<file path="config.mk">
export PLATFORM = ihp-sg13g2
export DESIGN_NAME = ncl_dr_tx
export DESIGN_NICKNAME = d
export VERILOG_FILES = /design/src/rtl/ncl_dr_tx.sv
export SDC_FILE = /design/constraint.sdc
export NUM_CORES = 1
export LEC_CHECK = 0
export BUFFER_PORTS_ARGS = -buffer_cell sg13g2_buf_4
export CAP_MARGIN = 20
export CORE_AREA = 24 24 144 147
export CTS_BUF_LIST = sg13g2_buf_16
export CTS_CLUSTER_DIAMETER = 40
export DETAILED_ROUTE_END_ITERATION = 12
export DIE_AREA = 0 0 168 171
export PLACE_DENSITY = 0.63
export REMOVE_ABC_BUFFERS = 1
export SETUP_SLACK_MARGIN = 0.3
export SYNTH_ARGS = -nofsm -noshare
export SYNTH_HDL_FRONTEND = slang
export SYNTH_SLANG_ARGS = --single-unit
</file>
<file path="constraint.sdc">
create_clock -name clk -period 2 [get_ports clk]
set_input_delay 0.4 -clock clk [delete_from_list [all_inputs] [get_ports clk]]
set_output_delay 0.4 -clock clk [all_outputs]
set_load 0.05 [all_outputs]
</file>
<file path="src/rtl/ncl_dr_tx.sv">
// Clocked-to-NCL dual-rail transmitter: alternates DATA/NULL wavefronts under the ki handshake.
// Optional watchdog enabled by defining NCL_TX_TIMEOUT_EN.
module ncl_dr_tx #(
    parameter int WIDTH   = 8,
    parameter int DEPTH   = 4,
    parameter int TIMEOUT = 1023
) (
    input  logic             clk,
    input  logic             rst_n,
    input  logic             in_valid,
    output logic             in_ready,
    input  logic [WIDTH-1:0] in_data,
    input  logic             ki,
    output logic [WIDTH-1:0] rail1,
    output logic [WIDTH-1:0] rail0,
    output logic             busy,
    output logic [15:0]      tx_count,
    output logic             timeout_err
);
    localparam int AW = $clog2(DEPTH);

    typedef enum logic [1:0] {S_IDLE, S_DATA, S_NULL} state_t;

    state_t           state, state_nxt;
    logic             ki_meta;
    logic             rdy_en;
    logic [AW:0]      wr_ptr, rd_ptr;
    logic [WIDTH-1:0] mem [DEPTH];
    logic             full, empty, push, pop, drop, done;

    // First synchronizer stage; the state and rail flops act as the second stage,
    // so the rails move on the same edge that a conventional ki_s would update.
    always_ff @(posedge clk or negedge rst_n) begin
        if (!rst_n) begin
            ki_meta <= 1'b0;
            rdy_en  <= 1'b0;
        end else begin
            ki_meta <= ki;
            rdy_en  <= 1'b1;
        end
    end

    assign empty    = (wr_ptr == rd_ptr);
    assign full     = (wr_ptr[AW] != rd_ptr[AW]) && (wr_ptr[AW-1:0] == rd_ptr[AW-1:0]);
    assign in_ready = rdy_en & ~full;
    assign push     = in_valid & in_ready;

    always_ff @(posedge clk) begin
        if (push) mem[wr_ptr[AW-1:0]] <= in_data;
    end

    always_ff @(posedge clk or negedge rst_n) begin
        if (!rst_n) begin
            wr_ptr <= '0;
            rd_ptr <= '0;
        end else begin
            if (push) wr_ptr <= wr_ptr + 1'b1;
            if (pop)  rd_ptr <= rd_ptr + 1'b1;
        end
    end

    always_ff @(posedge clk or negedge rst_n) begin
        if (!rst_n) state <= S_IDLE;
        else        state <= state_nxt;
    end

    always_comb begin
        state_nxt = state;
        case (state)
            S_IDLE:  if (!empty && ki_meta) state_nxt = S_DATA;
            S_DATA:  if (!ki_meta)          state_nxt = S_NULL;
            S_NULL:  if (ki_meta)           state_nxt = S_IDLE;
            default:                        state_nxt = S_IDLE;
        endcase
    end

    always_comb begin
        pop  = (state == S_IDLE) && (state_nxt == S_DATA);
        drop = (state == S_DATA) && (state_nxt == S_NULL);
        done = (state == S_NULL) && (state_nxt == S_IDLE);
    end

    // Rails come straight from flops; DATA is loaded from the FIFO head on the pop edge.
    always_ff @(posedge clk or negedge rst_n) begin
        if (!rst_n) begin
            rail1    <= '0;
            rail0    <= '0;
            tx_count <= '0;
        end else begin
            if (pop) begin
                rail1 <= mem[rd_ptr[AW-1:0]];
                rail0 <= ~mem[rd_ptr[AW-1:0]];
            end else if (drop) begin
                rail1 <= '0;
                rail0 <= '0;
            end
            if (done) tx_count <= tx_count + 16'd1;
        end
    end

    assign busy = !empty || (state != S_IDLE);

`ifdef NCL_TX_TIMEOUT_EN
    localparam int TW = $clog2(TIMEOUT + 1);
    logic [TW-1:0] wd_cnt;
    logic          wd_err;

    // Counts cycles spent waiting on ki; saturates and leaves the FSM untouched.
    always_ff @(posedge clk or negedge rst_n) begin
        if (!rst_n) begin
            wd_cnt <= '0;
            wd_err <= 1'b0;
        end else if (state_nxt != state) begin
            wd_cnt <= '0;
        end else if ((state != S_IDLE) && (wd_cnt != TW'(TIMEOUT))) begin
            wd_cnt <= wd_cnt + 1'b1;
            if (wd_cnt == TW'(TIMEOUT - 1)) wd_err <= 1'b1;
        end
    end

    assign timeout_err = wd_err;
`else
    logic unused_timeout;
    assign unused_timeout = |TIMEOUT;
    assign timeout_err    = 1'b0;
`endif

endmodule
</file>
==> results of run 1 <==
## per-layer routing
| layer | wire, µm | GRT usage | up-vias |
|---|---|---|---|
| Metal5 | 0 | 0 | - |
| Metal4 | 33 | 0 | 0 |
| Metal3 | 4840 | 0.0855 | 15 |
| Metal2 | 5580 | 0.126 | 1056 |
| Metal1 | - | - | 1283 |
## layout by cell type, fill, tap and decap left out, drive strengths merged, types with 5 or more instances in the layout
cell type / instances
buf: 88
dfrbpq: 74
inv: 18
mux2: 32
mux4: 8
nand2: 11
nand3: 37
nand4: 6
nor2: 7
nor2b: 18
nor3: 5
o21ai: 33
tiehi: 33
xnor2: 18
xor2: 8
## registers in the layout (all words and copies together), names as in the netlist
signal / flops
ki_meta: 1
mem: 32
rail0: 8
rail1: 8
rd_ptr: 3
rdy_en: 1
state: 2
tx_count: 16
wr_ptr: 3
## power groups by stage
stage	registers [mW]	clock network, mW	logic [mW]
2_1_floorplan	3.36	0	1.01
3_3_place_gp	3.12	0	1.84
3_5_place_dp	3.14	0	1.86
4_1_cts	3.12	1.74	1.87
5_1_grt	3.17	1.81	2.02
6_report	3.11	1.72	1.84
## final cells by class
type / count / share of cell area
clock inverter: 6 / 0.00407
inverter: 12 / 0.00814
clock buffer: 17 / 0.0961
multi-input combinational: 192 / 0.304
tie: 34 / 0.0307
timing repair buffer: 71 / 0.105
sequential: 74 / 0.452
## kinds of logic (layout without fill, tap and decap cells)
family,count (synthesis),count (layout),share of synthesized area
simple gates,93,93,0.140
flops,74,74,0.575
mux,40,40,0.140
compound gates,33,33,0.0475
buf+inv,31,106,0.0357
xor+xnor,26,26,0.0598
other cells,2,34,0.00230
## final timing paths
kind	to	start	cells after the start
setup reg to reg	mem[1][6]$_DFFE_PP_	rd_ptr[0]$_DFFE_PN0P_	5
hold / removal	ki_meta$_DFF_PN0_	ki	1
hold reg to reg	tx_count[15]$_DFFE_PN0P_	tx_count[15]$_DFFE_PN0P_	1
max in group asynchronous	rd_ptr[0]$_DFFE_PN0P_	rst_n	3
setup / recovery	busy	rd_ptr[0]$_DFFE_PN0P_	4
min in group asynchronous	tx_count[5]$_DFFE_PN0P_	rst_n	1
## what timing repair did
action	4_1_cts	5_1_grt
setup endpoints to repair	0	1
gates resized for setup	0	1
hold buffers	0	0
==> impl_metrics.ini, run 1 <==
[global_route]
grt_pass1_vias = 2502
grt_usage = 0.0516
antenna_found_initial = 0
grt_pass1_wl_mm = 16.7
grt_start_max_net_pins = 17
gr-total-overflow = 0

[critical_path]
required_ns = 1.60
worst_ep_arrival_time_ns = 1.09
cp_num_buf_inv = 1
crit_chain = xor2_1 -> nor3_2 -> nand2_1 -> buf_4
crit_type = reg -> out
start_kind = register
cp_top_family = simple AND/OR/NAND/NOR gates
critPathSlowestCell = dfrbpq_2
slowest_delay_ns = 0.26
cp_max_fo = 8
worst-r2r-setup-slack_ns = 0.62
end_kind = output pin

[final_layout]
syn_to_final_growth_pct = 27.3
regArea_mm2 = 0.00363
utilization = 0.571
multi_input_area_mm2 = 0.00244
fin_cells = 406
fin_area_mm2 = 0.00803
antenna_cells = 0
fin_nets = 414
num-fill-cells = 714
layout-drive-gt1-share = 0.165

[power_and_ir_drop]
cellLeakagePower_nw = 443
total_power_mw = 6.67
p_int_mw = 4.92
swShare = 0.262
power_density_mw_per_mm2 = 831
pwr-share-seq = 0.467
clkPwrFrac = 0.258
irDropWorstVdd_uv = 9800
p_sw_mw = 1.74
pwr-share-comb = 0.276

[floorplanning]
die_x_um = 168
core_mm2 = 0.0141
die_h_um = 171
rows = 31
ioPinCount = 47
die_area_mm2 = 0.0287
nWellTaps = 0
initial_core_util = 0.449

[synthesis]
synth-seq-cells = 74
yosys_warnings = 1
synth.cell_area_mm2 = 0.00631
postSynthAreaPerCell_um2 = 21.1
synth_ff_type = dfrbpq_1
synth_common_cells = dfrbpq_1 (74), nand3_1 (37), o21ai_1 (33), mux2_1 (32)
synth-seq-area-share = 0.575
syn_inst = 299
netlist_top_cells_area = dfrbpq_1 (57%), mux2_1 (9.2%), nand3_1 (5.3%)
netlist.area_leader.share = 0.575
synth_top_area_cell = dfrbpq_1
ys_types = 25
yosysMostFrequentCell = dfrbpq_1

[hold_path]
min_path_type = in -> reg

[flow_run]
drv_cap = 0

[run_status]
violations = fanout limit
status = complete, but fails checks

[cts]
clkTransAtPathRegs_ns = 0.02
numCtsBuffers = 17
cts_root_buf = buf_16
clock_path_buffers = 2
cts_setup_buffers = 0
cts_num_sinks = 74
cts_tree = built
cts_max_level = 4
clock_latency_ns = 0.21

[sta]
max_freq_ghz = 0.670
rsz0062_at_grt = no
finalCritPeriodShare = 0.747
final.setup.tns_ns = 0
post-route-worst-setup-slack_ns = 0.507
slew_viol_final = 0
tightest_slew_ns = 0.316
fin_hold_ws_ns = 0.278
drv_fanout = 1
relSlewSlack = 0.874
finalCriticalPeriod_ns = 1.49
skew_ns = 0.00739
setup_viol_count_final = 0
final-hold-violation-count = 0

[place]
dpl-instance-area_mm2 = 0.00722
globalplace.congestion = 0.498
place_inst = 383
hpwlAfterDp_mm = 7.99
place_ws_ns = 0.526
port_buffers = 45

[drt]
avgRoutedWirePerCell_um = 25.7
drc = 0
vias = 2354
routed_wl_mm = 10.4
viasPerCell = 5.80
drt-pass1-iter-count = 4
drtAntennaViolNets = 0
drt_iter0_markers = 139
No activity file was read; power rests on OpenSTA's default activity.
==> run 2, diff against run 1 <==
Clock period 2 ns to 1.5 ns, I/O delays scaled along.
==> impl_metrics.ini, run 2 (synthesis gave the netlist of run 1 again) <==
[global_route]
grt_start_max_net_pins = 17
grt_pass1_wl_mm = 17.2
grt_pass1_vias = 2666
gr-total-overflow = 0
antenna_found_initial = 0
grt_usage = 0.0541

[sta]
tightest_slew_ns = 0.247
drv_fanout = 1
max_freq_ghz = 0.848
fin_hold_ws_ns = 0.178
rsz0062_at_grt = yes
final-hold-violation-count = 0
final.setup.tns_ns = 0
finalCritPeriodShare = 0.786
setup_viol_count_final = 0
slew_viol_final = 0
skew_ns = 0.00497
relSlewSlack = 0.902
finalCriticalPeriod_ns = 1.18

[floorplanning]
ioPinCount = 47
core_mm2 = 0.0141
die_area_mm2 = 0.0287
die_x_um = 168
nWellTaps = 0
rows = 31
initial_core_util = 0.449
die_h_um = 171

[cts]
numCtsBuffers = 17
cts_tree = built
cts_num_sinks = 74
clkTransAtPathRegs_ns = 0.02
clock_latency_ns = 0.21
cts_max_level = 4
clock_path_buffers = 2
cts_root_buf = buf_16
holdBufCountCts = 0

[final_layout]
fin_nets = 427
layout-drive-gt1-share = 0.205
syn_to_final_growth_pct = 30.6
antenna_cells = 0
final_cell_mix = dfrbpq_1 (68), buf_4 (44), nand3_1 (37), o21ai_1 (33), tiehi (33)
utilization = 0.586
layout_commonest_cell = dfrbpq_1
largest_reg_flops = 32
fin_area_mm2 = 0.00824

[run_status]
status = complete, but fails checks
violations = fanout limit

[place]
hpwlAfterDp_mm = 7.87
dpl-instance-area_mm2 = 0.00726
port_buffers = 45
globalplace.congestion = 0.502

[drt]
drt_iter0_markers = 95
avgRoutedWirePerCell_um = 25.3
routed_wl_mm = 10.6
viasPerCell = 5.65
vias = 2366
drtAntennaViolNets = 0
drt-pass1-iter-count = 4
drc = 0

[power_and_ir_drop]
irDropWorstVdd_uv = 11400
total_power_mw = 9.04
power_density_mw_per_mm2 = 1100
cellLeakagePower_nw = 432

[critical_path]
r2r_start = rd_ptr[0]$_DFFE_PN0P_
end_kind = output pin
r2r_end = mem[1][2]$_DFFE_PP_
worst_ep_arrival_time_ns = 0.88
start_kind = register
cp_max_fo = 4
required_ns = 1.20
crit_type = reg -> out
r2r_cells = 6
worst-r2r-setup-slack_ns = 0.35

[hold_path]
min_path_type = in -> reg
whs_endpoint = ki_meta$_DFF_PN0_
hold-path-cell-count = 1
min_from = ki

[flow_run]
drv_cap = 0
## run 2: cell count changes in the layout (fill, tap and decap cells not counted), sizes merged
| cell | change |
|---|---|
| buf | +13 |
## run 2: metrics by stage
stage / instances / worst slack [ns]
CTS: 418 / 0.302
global placement: 385 / 0.173
global route: 419 / 0.263
finish: 419 / 0.321
floorplan: 312 / -0.214
detailed placement: 385 / 0.170
## run 2: metal layers
layer | vias to the layer above | wire, µm | track usage
Metal1 | 1318 | - | -
Metal2 | 1025 | 5480 | 0.130
Metal3 | 23 | 5030 | 0.0903
Metal4 | 0 | 102 | 0
Metal5 | - | 0 | 0
## run 2: what timing repair did
item	in CTS	in global routing
pin swaps	6	7
setup buffers	10	1
endpoints found under the hold margin	0	0
resized for setup	11	9
setup endpoints to repair	51	36
## run 2: how the worst max path moves through the flow
| stage | start | end | slack (ns) | depth (start not counted) |
|---|---|---|---|---|
| after detailed placement | rd_ptr[0]$_DFFE_PN0P_ | rail0[2]$_DFFE_PN0P_ | 0.17 | 6 |
| after global routing | rd_ptr[0]$_DFFE_PN0P_ | in_ready | 0.26 | 4 |
| after global placement | rd_ptr[0]$_DFFE_PN0P_ | rail0[2]$_DFFE_PN0P_ | 0.17 | 6 |
| after floorplan | rd_ptr[0]$_DFFE_PN0P_ | busy | -0.21 | 3 |
| after CTS | rd_ptr[1]$_DFFE_PN0P_ | busy | 0.30 | 4 |
| final | rd_ptr[0]$_DFFE_PN0P_ | in_ready | 0.32 | 4 |
## run 2: report_power, final
| group | internal, mW | total (mW) | switching (mW) |
|---|---|---|---|
| clock | 1.64 | 2.29 | 0.647 |
| sequential | 3.77 | 4.12 | 0.342 |
| combinational | 1.26 | 2.64 | 1.38 |
## run 2: area by class of cell
type                       count  area (µm²)
clock buffer                  17         771
clock inverter                 6        32.7
fill                         707        5820
inverter                      12        65.3
multi-input combinational    192        2470
sequential                    74        3640
tie                           34         247
timing repair buffer          84        1020
## run 2: critical path, stage by stage, from the launching register on
cell      delay (ns)
dfrbpq_2        0.18
xor2_1          0.14
nor3_2          0.18
nor2b_2         0.07
buf_8           0.09
==> run 3, diff against run 2 <==
Clock period 1.5 ns to 1.2 ns, I/O delays scaled along.
==> impl_metrics.ini, run 3 (synthesis gave the netlist of run 1 again) <==
[cts]
numCtsBuffers = 17
cts_num_sinks = 74
clock_path_buffers = 2
cts_root_buf = buf_16
clkTransAtPathRegs_ns = 0.02
holdBufCountCts = 0
clock_latency_ns = 0.22
cts_max_level = 4
cts_tree = built

[sta]
slew_viol_final = 0
finalCriticalPeriod_ns = 1.17
skew_ns = 0.0156
max_freq_ghz = 0.853
post-route-worst-setup-slack_ns = 0.0270
final-hold-violation-count = 0
tightest_slew_ns = 0.236
rsz0062_at_grt = yes
final.setup.tns_ns = 0
setup_viol_count_final = 0
relSlewSlack = 0.906
finalCritPeriodShare = 0.977
fin_hold_ws_ns = 0.126
drv_fanout = 1

[floorplanning]
core_mm2 = 0.0141
initial_core_util = 0.449
die_x_um = 168
rows = 31
nWellTaps = 0
die_h_um = 171
ioPinCount = 47
die_area_mm2 = 0.0287

[critical_path]
worst_ep_arrival_time_ns = 0.93
start_kind = register
worst-r2r-setup-slack_ns = 0.05
critPathLaunch = wr_ptr[0]$_DFFE_PN0P_
r2r_start = rd_ptr[1]$_DFFE_PN0P_
end_kind = output pin
required_ns = 0.96
crit_type = reg -> out
cp_max_fo = 2

[drt]
viasPerCell = 5.75
dr_wl_metal4_um = 284
wl_metal3_mm = 5.08
wl_metal2_mm = 6.27
drt_iter0_markers = 108
routed_wl_mm = 11.6
vias = 2606
drtAntennaViolNets = 0
drc = 0
avgRoutedWirePerCell_um = 25.7
drt-pass1-iter-count = 4

[final_layout]
fin_nets = 461
layout-drive-gt1-share = 0.278
layout_commonest_cell = dfrbpq_1
largest_reg_flops = 32
syn_to_final_growth_pct = 41.2
num-fill-cells = 643
final_cell_mix = dfrbpq_1 (65), buf_1 (41), buf_4 (40), nand3_1 (37)
antenna_cells = 0

[hold_path]
min_path_type = in -> reg
min_from = ki

[flow_run]
drv_cap = 0

[place]
globalplace.congestion = 0.501
place_ws_ns = 0.0588
hpwlAfterDp_mm = 8.34
port_buffers = 45

[run_status]
status = complete, but fails checks
violations = fanout limit

[global_route]
gr-total-overflow = 0
antenna_found_initial = 0
grt_pass1_vias = 2776
grt_start_max_net_pins = 17
grt_pass1_wl_mm = 18.5
grt_usage = 0.0579

[power_and_ir_drop]
power_density_mw_per_mm2 = 1390
cellLeakagePower_nw = 412
total_power_mw = 12.4
irDropWorstVdd_uv = 18000
run 3: cell count changes in the layout (fill, tap and decap cells not counted), sizes merged:
cell	change
buf	+34
run 3: report_power, final:
part | internal [mW] | switching, mW
combinational | 2.34 | 2.01
sequential | 4.72 | 0.403
clock | 2.05 | 0.829
run 3: worst paths after layout:
| check | end | cells after the start |
|---|---|---|
| min in group asynchronous | rail1[7]$_DFFE_PN0P_ | 1 |
| max in group asynchronous | ki_meta$_DFF_PN0_ | 3 |
| min reg2reg | state[1]$_DFF_PN0_ | 1 |
| min | ki_meta$_DFF_PN0_ | 1 |
| max | busy | 5 |
| max reg2reg | rail0[5]$_DFFE_PN0P_ | 9 |
run 3: critical path, cell delays in order (launching register included):
cell      delay [ns]
dfrbpq_2        0.18
xor2_1          0.12
buf_2           0.11
nor3_2          0.12
nand2_2         0.08
buf_8           0.10
run 3: per-layer routing:
| layer | part of all wire | track usage | vias up |
|---|---|---|---|
| Metal4 | 0.024 | 0 | 2 |
| Metal1 | - | - | 1384 |
| Metal5 | 0.00077 | 0 | - |
| Metal3 | 0.44 | 0.0892 | 45 |
| Metal2 | 0.54 | 0.150 | 1175 |
run 3: layout make-up:
class	count	area, µm²	area share
Sequential cell	74	3640	0.409
Clock buffer	17	771	0.0866
Inverter	12	65.3	0.00733
Tie cell	34	247	0.0277
Clock inverter	6	32.7	0.00367
Multi-Input combinational cell	192	2530	0.284
Timing Repair Buffer	118	1620	0.182
run 3: metrics by stage:
stage / area [µm²] / utilization / cells
final: 8910 / 0.633 / 453
after global routing: 8910 / 0.633 / 453
after CTS: 8700 / 0.619 / 445
after detailed placement: 7400 / 0.526 / 398
after global placement: 7400 / 0.526 / 398
after floorplan: 6380 / - / 312
run 3: what timing repair did:
| item | CTS | global route |
|---|---|---|
| pin swaps | 21 | 15 |
| setup buffers | 24 | 8 |
| gates resized for setup | 57 | 18 |
| endpoints found under the setup margin | 72 | 78 |
